## src/rtl/arb_pkg.sv

```systemverilog
// Shared definitions for the round-robin bus arbiter.
// State encoding and default sizing parameters.
package arb_pkg;

    typedef enum logic {
        IDLE  = 1'b0,
        OWNED = 1'b1
    } arb_state_t;

    localparam int DEF_NUM_REQ  = 4;
    localparam int DEF_MAX_HOLD = 16;

endpackage

```

## src/rtl/rr_pick.sv

```systemverilog
// Wrap-around first-set search starting at ptr.
// Returns one-hot, binary index and an any-set flag.
module rr_pick #(
    parameter int NUM_REQ = 4,
    parameter int ID_W    = 2
) (
    input  logic [NUM_REQ-1:0] req,
    input  logic [ID_W-1:0]    ptr,
    output logic [NUM_REQ-1:0] onehot,
    output logic [ID_W-1:0]    index,
    output logic               any
);

    // scan upward from ptr, wrapping at NUM_REQ-1, first hit wins
    always_comb begin
        onehot = '0;
        index  = '0;
        any    = 1'b0;
        for (int i = 0; i < NUM_REQ; i++) begin
            int k;
            k = int'(ptr) + i;
            if (k >= NUM_REQ) k = k - NUM_REQ;
            if (!any && req[k]) begin
                any       = 1'b1;
                onehot[k] = 1'b1;
                index     = ID_W'(k);
            end
        end
    end

endmodule

```

## src/rtl/rr_bus_arbiter.sv

```systemverilog
// Round-robin bus arbiter with hold limit and per-requester lock.
// Registered one-hot grant, one-cycle request-to-grant latency.
module rr_bus_arbiter
    import arb_pkg::*;
#(
    parameter int NUM_REQ  = DEF_NUM_REQ,
    parameter int MAX_HOLD = DEF_MAX_HOLD,
    parameter int ID_W     = $clog2(NUM_REQ)
) (
    input  logic               clk,
    input  logic               rst_n,
    input  logic [NUM_REQ-1:0] req,
    input  logic [NUM_REQ-1:0] lock,
    output logic [NUM_REQ-1:0] gnt,
    output logic               gnt_valid,
    output logic [ID_W-1:0]    gnt_id
);

    localparam int HW = (MAX_HOLD > 1) ? $clog2(MAX_HOLD) : 1;
    localparam logic [HW-1:0] HOLD_MAX = HW'(MAX_HOLD - 1);

    arb_state_t         state;
    logic [ID_W-1:0]    owner;
    logic [ID_W-1:0]    rr_ptr;
    logic [HW-1:0]      hold_cnt;

    logic [NUM_REQ-1:0] owner_bit;
    logic [NUM_REQ-1:0] pick_req;
    logic [NUM_REQ-1:0] pick_oh;
    logic [ID_W-1:0]    pick_idx;
    logic               pick_any;
    logic               others;
    logic               keep;

    // owner is excluded from the search, so a rotation never re-picks it
    always_comb begin
        owner_bit = '0;
        pick_req  = req;
        others    = 1'b0;
        keep      = 1'b0;
        if (state == OWNED) begin
            owner_bit = NUM_REQ'(1) << owner;
            pick_req  = req & ~owner_bit;
            others    = |pick_req;
            keep      = req[owner] &&
                        (lock[owner] || hold_cnt != HOLD_MAX || !others);
        end
    end

    rr_pick #(
        .NUM_REQ (NUM_REQ),
        .ID_W    (ID_W)
    ) u_pick (
        .req    (pick_req),
        .ptr    (rr_ptr),
        .onehot (pick_oh),
        .index  (pick_idx),
        .any    (pick_any)
    );

    // state, owner, pointer, hold counter and registered grant outputs
    always_ff @(posedge clk) begin
        if (!rst_n) begin
            state     <= IDLE;
            owner     <= '0;
            rr_ptr    <= '0;
            hold_cnt  <= '0;
            gnt       <= '0;
            gnt_valid <= 1'b0;
            gnt_id    <= '0;
        end else if (keep) begin
            if (hold_cnt != HOLD_MAX) hold_cnt <= hold_cnt + HW'(1);
        end else if (pick_any) begin
            state     <= OWNED;
            owner     <= pick_idx;
            hold_cnt  <= '0;
            gnt       <= pick_oh;
            gnt_valid <= 1'b1;
            gnt_id    <= pick_idx;
            if (int'(pick_idx) == NUM_REQ - 1) rr_ptr <= '0;
            else rr_ptr <= pick_idx + ID_W'(1);
        end else begin
            state     <= IDLE;
            owner     <= '0;
            hold_cnt  <= '0;
            gnt       <= '0;
            gnt_valid <= 1'b0;
            gnt_id    <= '0;
        end
    end

endmodule

```

## config.mk

```make
export PLATFORM = ihp-sg13g2
export DESIGN_NAME = rr_bus_arbiter
export DESIGN_NICKNAME = d
export VERILOG_FILES = /design/src/rtl/arb_pkg.sv /design/src/rtl/rr_pick.sv /design/src/rtl/rr_bus_arbiter.sv
export SDC_FILE = /design/constraint.sdc
export NUM_CORES = 1
export LEC_CHECK = 0
export BUFFER_PORTS_ARGS = -buffer_cell sg13g2_buf_2
export CAP_MARGIN = 20
export CELL_PAD_IN_SITES_DETAIL_PLACEMENT = 1
export CELL_PAD_IN_SITES_GLOBAL_PLACEMENT = 2
export CORE_UTILIZATION = 27
export CTS_CLUSTER_DIAMETER = 30
export DETAILED_ROUTE_END_ITERATION = 10
export GPL_TIMING_DRIVEN = 0
export PLACE_DENSITY_LB_ADDON = 0.1
export RECOVER_POWER = 25
export SLEW_MARGIN = 25
export SYNTH_ARGS = -nofsm -noshare
export SYNTH_HDL_FRONTEND = slang
export SYNTH_SLANG_ARGS = --single-unit
```

## constraint.sdc

```tcl
create_clock -name clk -period 1.4 [get_ports clk]
set_input_delay 0.28 -clock clk [delete_from_list [all_inputs] [get_ports clk]]
set_output_delay 0.28 -clock clk [all_outputs]
set_load 0.01 [all_outputs]
```

==> metrics, run 1 <==
r2r startpoint=rr_ptr[0]; Worst Hold Path Cells=2; Top Layer Used=Metal4; Clock Tree Buf Depth=2; pin count of the biggest net entering global routing=9; Worst VDD drop=0.004681 V; crit path launch type=flip-flop; Worst Setup Slack, final=0.0008767 ns; Hold Path Sink=hold_cnt[2]; Primary FF master, synth=dfrbpq_1; Fmax=714.7 MHz; post-layout min period=1.399 ns; final max-slew violation count=0; Core Box Area=6516 um^2; Cells after Synth=132; HP Start=hold_cnt[2]; Slew headroom=90.75%; Worst Path Required=1.44 ns; GRT Residual Overflow=0; Avg Cell Area, Syn=13.99 um^2; Hold Crit Class=reg2reg; Filler cells=519; max-fanout violation count=0; Max-cap violations=0; Port Buffer Count=16; Final period util=between 90% and 100%; Vias=1077; DR DRC count=0; Routed WL=4690 um; Via density=5.729; outcome=finished, final reports clean; worst-path cell chain=xnor2_1 > a221oi_1 > buf_1 > buf_1 > buf_1 > a22oi_1 > a21o_1 > and2_1 > a221oi_1; most frequent cell after synthesis=o21ai_1; die area=13860 um^2; Area Overhead vs Synth=28.59%; Tap Cells=0; starting density of the core=28.35%; CP bufs+invs=3; Clock Pin Slew Worst Setup and Hold Paths=about 0.050 ns; LEAKAGE=245.5 nW; total length of routed Metal3 wires=1991 um; die width=117.7 um; Die H=117.7 um; first-pass GRT wire length=between 7000 and 8000 um; Antenna Nets Post-Route=0; Pwr Density=877.7 nW/um^2; TNS Setup=0 ns; R2R cell count=9; Mapped Area=1847 um^2; CP most frequent cell=buf_1; row count=21; Worst path slowest cell=dfrbpq_2; post-DR wirelength/cell=24.95 um; # IOs=17; worst-margin pin slew=0.2320 ns; initial antenna violation count=0; Clock Sinks=13; top cell type by total area after synthesis=dfrbpq_1; reg2reg setup slack=about 0.00088 ns; final setup fails=0; crit-path max FO=5; CTS Buf Count=3; TritonCTS clock tree=built; Worst Path Arrival=1.44 ns; most frequent cells after synthesis=15 x o21ai_1, 13 x dfrbpq_1, 13 x nand2_1; Netlist cell types=30; RD Place Congestion=~0.46; post-synthesis register bit count=13; DP Worst Slack=-0.2153 ns; CP endpoint kind=flip-flop; Crit path max-delay family=compound AO/OA/AOI/OAI gates; sequential-to-total area share from yosys stat=34.48%; final net count=199; router iterations before antenna repair=4; WS Path Type=reg2reg; unrepaired setup endpoints after global routing=yes; # diodes=0; vias in the first global route=around 1100; area share of the largest cell type after synthesis=34.48%; root buffer cell=buf_4; Crit path largest cell delay=~0.23 ns; Yosys warning count=1; routed wl Metal4=between 30 and 40 um; worst-skew pair later-pin latency=~0.18 ns; Final Skew=0.008252 ns; DRT Metal2 WL=2660 um; Tot GR Track Use=4.612%; Post-DP HPWL=roughly 3500 um; layout cell share with drive strength beyond 1=21.81%; top post-synthesis cells by area=dfrbpq_1 34%, o21ai_1 7.4%, a21oi_1 5.9%; H-tree Lvls=1; final hold vios=0; Crit Reg-Reg Endpoint=rr_ptr[0]; DR iter-0 viols=76
what timing repair did:
| item | in CTS | in global routing |
|---|---|---|
| endpoints found under the setup margin | 13 | 12 |
| hold buffers | 0 | 0 |
| gates resized for setup | 12 | 10 |
| pin swaps | 6 | 17 |
| setup buffers | 8 | 14 |
cells in the final DEF, fill, tap and decap left out, drive strengths merged, types with 3 or more instances in the layout:
master,netlist,routed
dfrbpq,13,13
inv,9,10
a22oi,5,5
nor2,7,7
or2,4,4
buf,5,48
a21o,5,5
tiehi,1,13
nand3b,3,3
nor3,3,3
nand3,7,7
nand2,13,13
mux2,3,3
nor2b,4,4
a221oi,4,4
a21oi,13,13
o21ai,15,15
nand2b,5,5
and2,3,3
per-stage QoR:
| step | cell area (um^2) | std cells | hold slack (ns) | total power, mW | util (%) |
|---|---|---|---|---|---|
| final | 2375 | 188 | 0.3052 | 2.085 | 36.45 |
| after global routing | 2375 | 188 | 0.3146 | 2.234 | 36.45 |
| after CTS | 2243 | 175 | 0.3033 | 1.929 | 34.42 |
| after detailed placement | 2108 | 164 | 0.2884 | 1.678 | 32.36 |
| after global placement | 2079 | 160 | 0.2859 | 1.641 | 31.91 |
| after floorplan | 1934 | 144 | 0.2729 | 1.393 | - |
worst max path at each step:
| stage | startpoint | endpoint | slack, ns | cells past startpoint |
|---|---|---|---|---|
| after CTS | owner[0] | rr_ptr[1] | -0.01 | 8 |
| final | rr_ptr[0] | rr_ptr[0] | 0.0009 | 9 |
| after floorplan | owner[0] | rr_ptr[1] | 0.16 | 7 |
| after global routing | rr_ptr[0] | rr_ptr[0] | -0.12 | 9 |
| after global placement | rr_ptr[0] | rr_ptr[0] | -0.13 | 6 |
| after detailed placement | owner[0] | rr_ptr[1] | -0.22 | 8 |
area by class of cell:
| type | instances | area (um^2) | area share [%] |
|---|---|---|---|
| multi-input cells | 104 | 1110 | 46.75 |
| flip-flops and latches | 13 | 644.1 | 27.12 |
| repair buffers | 41 | 372.0 | 15.66 |
| tie cells | 13 | 94.35 | 3.972 |
| plain buffers | 4 | 56.25 | 2.368 |
| inverters | 9 | 48.99 | 2.063 |
| clock buffers | 3 | 43.55 | 1.833 |
| clock inverters | 1 | 5.443 | 0.2292 |
flip-flops by register name, summed over array words and instances, names as in the netlist:
register  count
owner         2
gnt           4
state         1
rr_ptr        2
hold_cnt      4
per-layer routing:
| layer | vias up | GRT usage (%) |
|---|---|---|
| Metal5 | - | 0 |
| Metal4 | 0 | 0 |
| Metal3 | 8 | 7.326 |
| Metal2 | 490 | 11.66 |
| Metal1 | 579 | - |
worst min-delay path, cell delays in order (launching register included):
cell      delay (ns)
dfrbpq_1        0.19
a21oi_1         0.05
nor3_1          0.03
report_power, final:
group	total (mW)	internal, mW	switching [mW]
clock	0.163	0.0813	0.0813
sequential	0.724	0.655	0.0693
combinational	1.20	0.604	0.594
cell families (layout without fill, tap and decap cells):
group	count (synthesis)	after routing	share of synthesized area, %
flops	13	13	34.48
compound gates	42	42	23.57
other cells	1	13	0.3930
buf+inv	14	58	5.993
xor+xnor	3	3	2.358
simple gates	54	54	26.13
mux	5	5	7.073
Note: power is estimated with default switching activity, not from simulation.
==> run 2, diff against run 1 <==
--- a/config.mk
+++ b/config.mk
@@ -10,8 +10,9 @@
 export CELL_PAD_IN_SITES_DETAIL_PLACEMENT = 1
 export CELL_PAD_IN_SITES_GLOBAL_PLACEMENT = 2
-export CORE_UTILIZATION = 27
+export CORE_UTILIZATION = 34
 export CTS_CLUSTER_DIAMETER = 30
 export DETAILED_ROUTE_END_ITERATION = 10
 export GPL_TIMING_DRIVEN = 0
+export MAX_ROUTING_LAYER = Metal4
 export PLACE_DENSITY_LB_ADDON = 0.1
 export RECOVER_POWER = 25
==> constraint.sdc (replaced) <==
create_clock -name clk -period 1.4 [get_ports clk]
set_input_delay 0.07 -clock clk [delete_from_list [all_inputs] [get_ports clk]]
set_output_delay 0.07 -clock clk [all_outputs]
set_load 0.01 [all_outputs]
==> metrics, run 2 (same netlist as run 1, synthesis figures left out) <==
outcome=finished, final reports clean; fin area=2459 um^2; Vias=1134; GRT Residual Overflow=0; worst-skew pair later-pin latency=0.17 ns; reg2reg setup slack=~0.027 ns; Final Skew=0.004849 ns; Worst Path Arrival=1.42 ns; Clock Tree Buf Depth=2; Via density=around 5.8; r2r startpoint=rr_ptr[0]; DR DRC count=0; CTS Buf Count=3; Placed Area=between 2000 and 2500 um^2; Post-DP HPWL=3287 um; Max-cap violations=0; Routed WL=roughly 4700 um; TNS Setup=0 ns; max-fanout violation count=0; DR iter-0 viols=45; Worst VDD drop=0.005238 V; Pwr Density=approximately 880 nW/um^2; R2R cell count=9; Core Box Area=5274 um^2; total length of routed Metal3 wires=1977 um; Clock Sinks=13; Critical Path Source=rr_ptr[0]; DRT Metal2 WL=2624 um; router iterations before antenna repair=4; Final period util=98.07%; Clock Pin Slew Worst Setup and Hold Paths=0.05 ns; Worst Path Required=between 1 and 1.5 ns; RD Place Congestion=0.6157; crit path launch type=flip-flop; Setup crit end=rr_ptr[1]; pin count of the biggest net entering global routing=9; post-layout min period=approximately 1.4 ns; die area=roughly 12000 um^2; # IOs=17; Hold Crit Class=in2reg; starting density of the core=between 30% and 40%; crit-path max FO=5; Antenna Nets Post-Route=0; root buffer cell=buf_4; die width=108.7 um; worst-margin pin slew=0.1757 ns; Crit Reg-Reg Endpoint=rr_ptr[1]; Slew headroom=between 90 and 100%; Tap Cells=0; Fmax=~730 MHz; final max-slew violation count=0; Port Buffer Count=16; H-tree Lvls=1; Non-Filler Instances=196; final hold vios=0; first-pass GRT wire length=6782 um; placed insts=164; # diodes=0; routed wl Metal4=67 um; row count=19; most frequent cells in the layout=28 x buf_1, 19 x buf_2, 15 x o21ai_1, 13 x tiehi; Filler cells=about 400; final net count=207; unrepaired setup endpoints after global routing=yes; layout cell share with drive strength beyond 1=18.88%; commonest non-fill, non-tap cell in the layout=buf_1; Die H=108.7 um; final setup fails=0; CP endpoint kind=flip-flop; Tot GR Track Use=7.048%; WS Path Type=reg2reg; largest registers=gnt x4, hold_cnt x4; vias in the first global route=about 1100; LEAKAGE=168.8 nW; post-DR wirelength/cell=23.82 um; TritonCTS clock tree=built; initial antenna violation count=0; Area Overhead vs Synth=33.10%
-- run 2: routing by layer --
metal / share of wire (%) / track usage (%) / vias to the layer above
Metal1: - / - / 599
Metal2: 56 / 12.89 / 518
Metal3: 42 / 7.936 / 17
Metal4: 1.4 / 0 / 0
Metal5: 0 / - / -
-- run 2: area by class of cell --
type                    count  area, um^2  share of cell area (%)
repair buffers             49       453.6                   18.45
inverters                   9       50.80                   2.066
tie cells                  13       94.35                   3.838
clock inverters             1       5.443                  0.2214
flip-flops and latches     13       644.1                   26.20
clock buffers               3       43.55                   1.771
plain buffers               4       63.50                   2.583
multi-input cells         104        1103                   44.87
-- run 2: power by group --
group,total [mW],switching (mW),internal (mW)
combinational,1.28,0.615,0.668
sequential,0.727,0.0712,0.656
clock,0.157,0.0759,0.0811
total,2.17,0.762,1.40
-- run 2: worst min-delay path by stage --
stage	cells past startpoint	slack, ns	endpoint	start
final	3	0.1	gnt[1]	rst_n
after global routing	3	0.10	gnt[1]	rst_n
after CTS	3	0.09	gnt[1]	rst_n
after detailed placement	3	0.27	gnt[1]	rst_n
after global placement	3	0.28	state	rst_n
after floorplan	2	0.15	state	rst_n
-- run 2: worst max-delay path, cell delays in order (launching register included) --
cell and delay (ns):
dfrbpq_2 0.22, xnor2_1 0.12, a221oi_1 0.20, buf_2 0.14, buf_8 0.08, buf_1 0.08, nor2_1 0.05, a22oi_1 0.14
and3_1 0.16, a221oi_1 0.06
-- run 2: what timing repair did --
action                                  4_1_cts  5_1_grt
cloned                                        0        0
pin swaps                                     3       14
hold endpoints to repair                      0        0
resized for setup                             9       11
setup buffers                                 6       27
hold buffers                                  0        0
endpoints found under the setup margin       13       12
-- run 2: metrics by stage --
stage / utilization [%] / hold slack [ns] / setup slack (ns) / power, mW
after floorplan: - / 0.1546 / 0.1607 / 1.393
after global placement: 39.42 / 0.2825 / -0.05928 / 1.621
after detailed placement: 39.97 / 0.2738 / -0.1740 / 1.664
after CTS: 42.04 / 0.09101 / 0.009155 / 1.885
after global routing: 46.61 / 0.1045 / -0.08742 / 2.319
final: 46.61 / 0.09706 / 0.02708 / 2.167
==> run 3, diff against run 2 <==
- BUFFER_PORTS_ARGS: -buffer_cell sg13g2_buf_2 -> -buffer_cell sg13g2_buf_1
==> metrics, run 3 (same netlist as run 1, synthesis figures left out) <==
Fmax=714.2 MHz; Worst VDD drop=around 0.0047 V; die width=108.7 um; vias in the first global route=1103; pin count of the biggest net entering global routing=9; Slew headroom=around nine tenths; post-DR wirelength/cell=24.90 um; final hold vios=0; hold_buf cts=0; RD Place Congestion=0.6165; post-layout min period=1.400 ns; TritonCTS clock tree=built; Final period util=100.0%; Core Box Area=5274 um^2; reg2reg setup slack=-0.0002 ns; Via density=6.049; crit path launch type=flip-flop; # diodes=0; initial antenna violation count=0; DP Worst Slack=-0.1775 ns; r2r startpoint=rr_ptr[0]; Antenna Nets Post-Route=0; layout cell share with drive strength beyond 1=14.13%; # IOs=17; H-tree Lvls=1; crit-path max FO=5; Max-cap violations=0; Final Skew=between 0.006 and 0.007 ns; WS Path Type=reg2reg; Worst Path Required=1.45 ns; most frequent cells in the layout=29 x buf_1, 15 x o21ai_1, 13 x tiehi, 12 x a21oi_1; worst-margin pin slew=0.2010 ns; Crit Reg-Reg Endpoint=owner[0]; first-pass GRT wire length=7041 um; worst-skew pair later-pin latency=0.18 ns; overall power=2.070 mW; CTS Buf Count=3; Clock Sinks=13; fin area=about 2300 um^2; outcome=finished, violations left; largest registers=gnt x4, hold_cnt x4; LEAKAGE=174.2 nW; die area=around 12000 um^2; Worst Setup Slack, final=-0.0002440 ns; Placed Area=2079 um^2; starting density of the core=35.02%; GRT Residual Overflow=0; commonest non-fill, non-tap cell in the layout=buf_1; Pwr Density=roughly 890 nW/um^2; Port Buffer Count=16; failing checks=negative setup slack; Worst Hold Path Cells=3; Setup crit end=owner[0]; Routed WL=4582 um; Tap Cells=0; Critical Path Source=rr_ptr[0]; CP endpoint kind=flip-flop; Tot GR Track Use=7.241%; final max-slew violation count=0; Clock Tree Buf Depth=2; max-fanout violation count=0; Vias=~1100; unrepaired setup endpoints after global routing=yes; Post-DP HPWL=3287 um; router iterations before antenna repair=4; DR DRC count=0; Area Overhead vs Synth=26.33%; final net count=195; final setup fails=1; root buffer cell=buf_4; R2R cell count=10; row count=19; DR iter-0 viols=57; Die H=between 100 and 150 um; Hold Crit Class=in2reg; Clock Pin Slew Worst Setup and Hold Paths=about 0.050 ns; Worst Path Arrival=1.46 ns
-- run 3: metal layers --
metal / vias up / GRT usage, % / wire length [um]
Metal1: 575 / - / -
Metal2: 515 / 13.78 / 2548
Metal3: 23 / 7.757 / 1929
Metal4: 0 / 0 / 103
Metal5: - / - / 0
-- run 3: worst min-delay path by stage --
stage | start | end
CTS | rst_n | state
finish | rst_n | gnt[1]
global route | rst_n | state
global placement | gnt[2] | gnt[2]
detailed placement | gnt[3] | gnt[3]
floorplan | rst_n | state
-- run 3: worst max-delay path, cell delays in order (launching register included) --
cell and delay, ns:
dfrbpq_2 0.23, xnor2_1 0.13, a221oi_1 0.20, buf_2 0.14
buf_1 0.07, buf_1 0.08, nor2_1 0.04, a22oi_1 0.15
buf_1 0.11, nand3_1 0.08, a21oi_1 0.08
-- run 3: final cells by class --
type | count | area, um^2
sequential | 13 | 644.1
multi-input combinational | 104 | 1118
timing repair buffer | 37 | 324.8
clock buffer | 3 | 43.55
clock inverter | 1 | 5.443
buffer | 4 | 54.43
fill | 407 | 2941
tie | 13 | 94.35
inverter | 9 | 48.99
-- run 3: through the flow --
step,utilization [%],hold slack (ns),instances,TNS (ns)
final,44.24,0.1384,184,-0.0002440
after CTS,41.76,0.1333,174,-0.01181
after global placement,38.87,0.2851,160,-0.2868
after detailed placement,39.42,0.2867,164,-1.303
after global routing,44.24,0.1571,184,-0.3892
after floorplan,-,0.1546,144,0
-- run 3: timing repair --
| item | in CTS | in global routing |
|---|---|---|
| setup buffers | 7 | 11 |
| gates resized for setup | 10 | 12 |
| endpoints found under the setup margin | 12 | 12 |
| pin swaps | 5 | 15 |
| endpoints found under the hold margin | 0 | 0 |
-- run 3: power breakdown --
part,internal (mW),switching [mW],total [mW]
logic,0.585,0.591,1.18
clock network,0.0812,0.0794,0.161
registers,0.656,0.0778,0.733
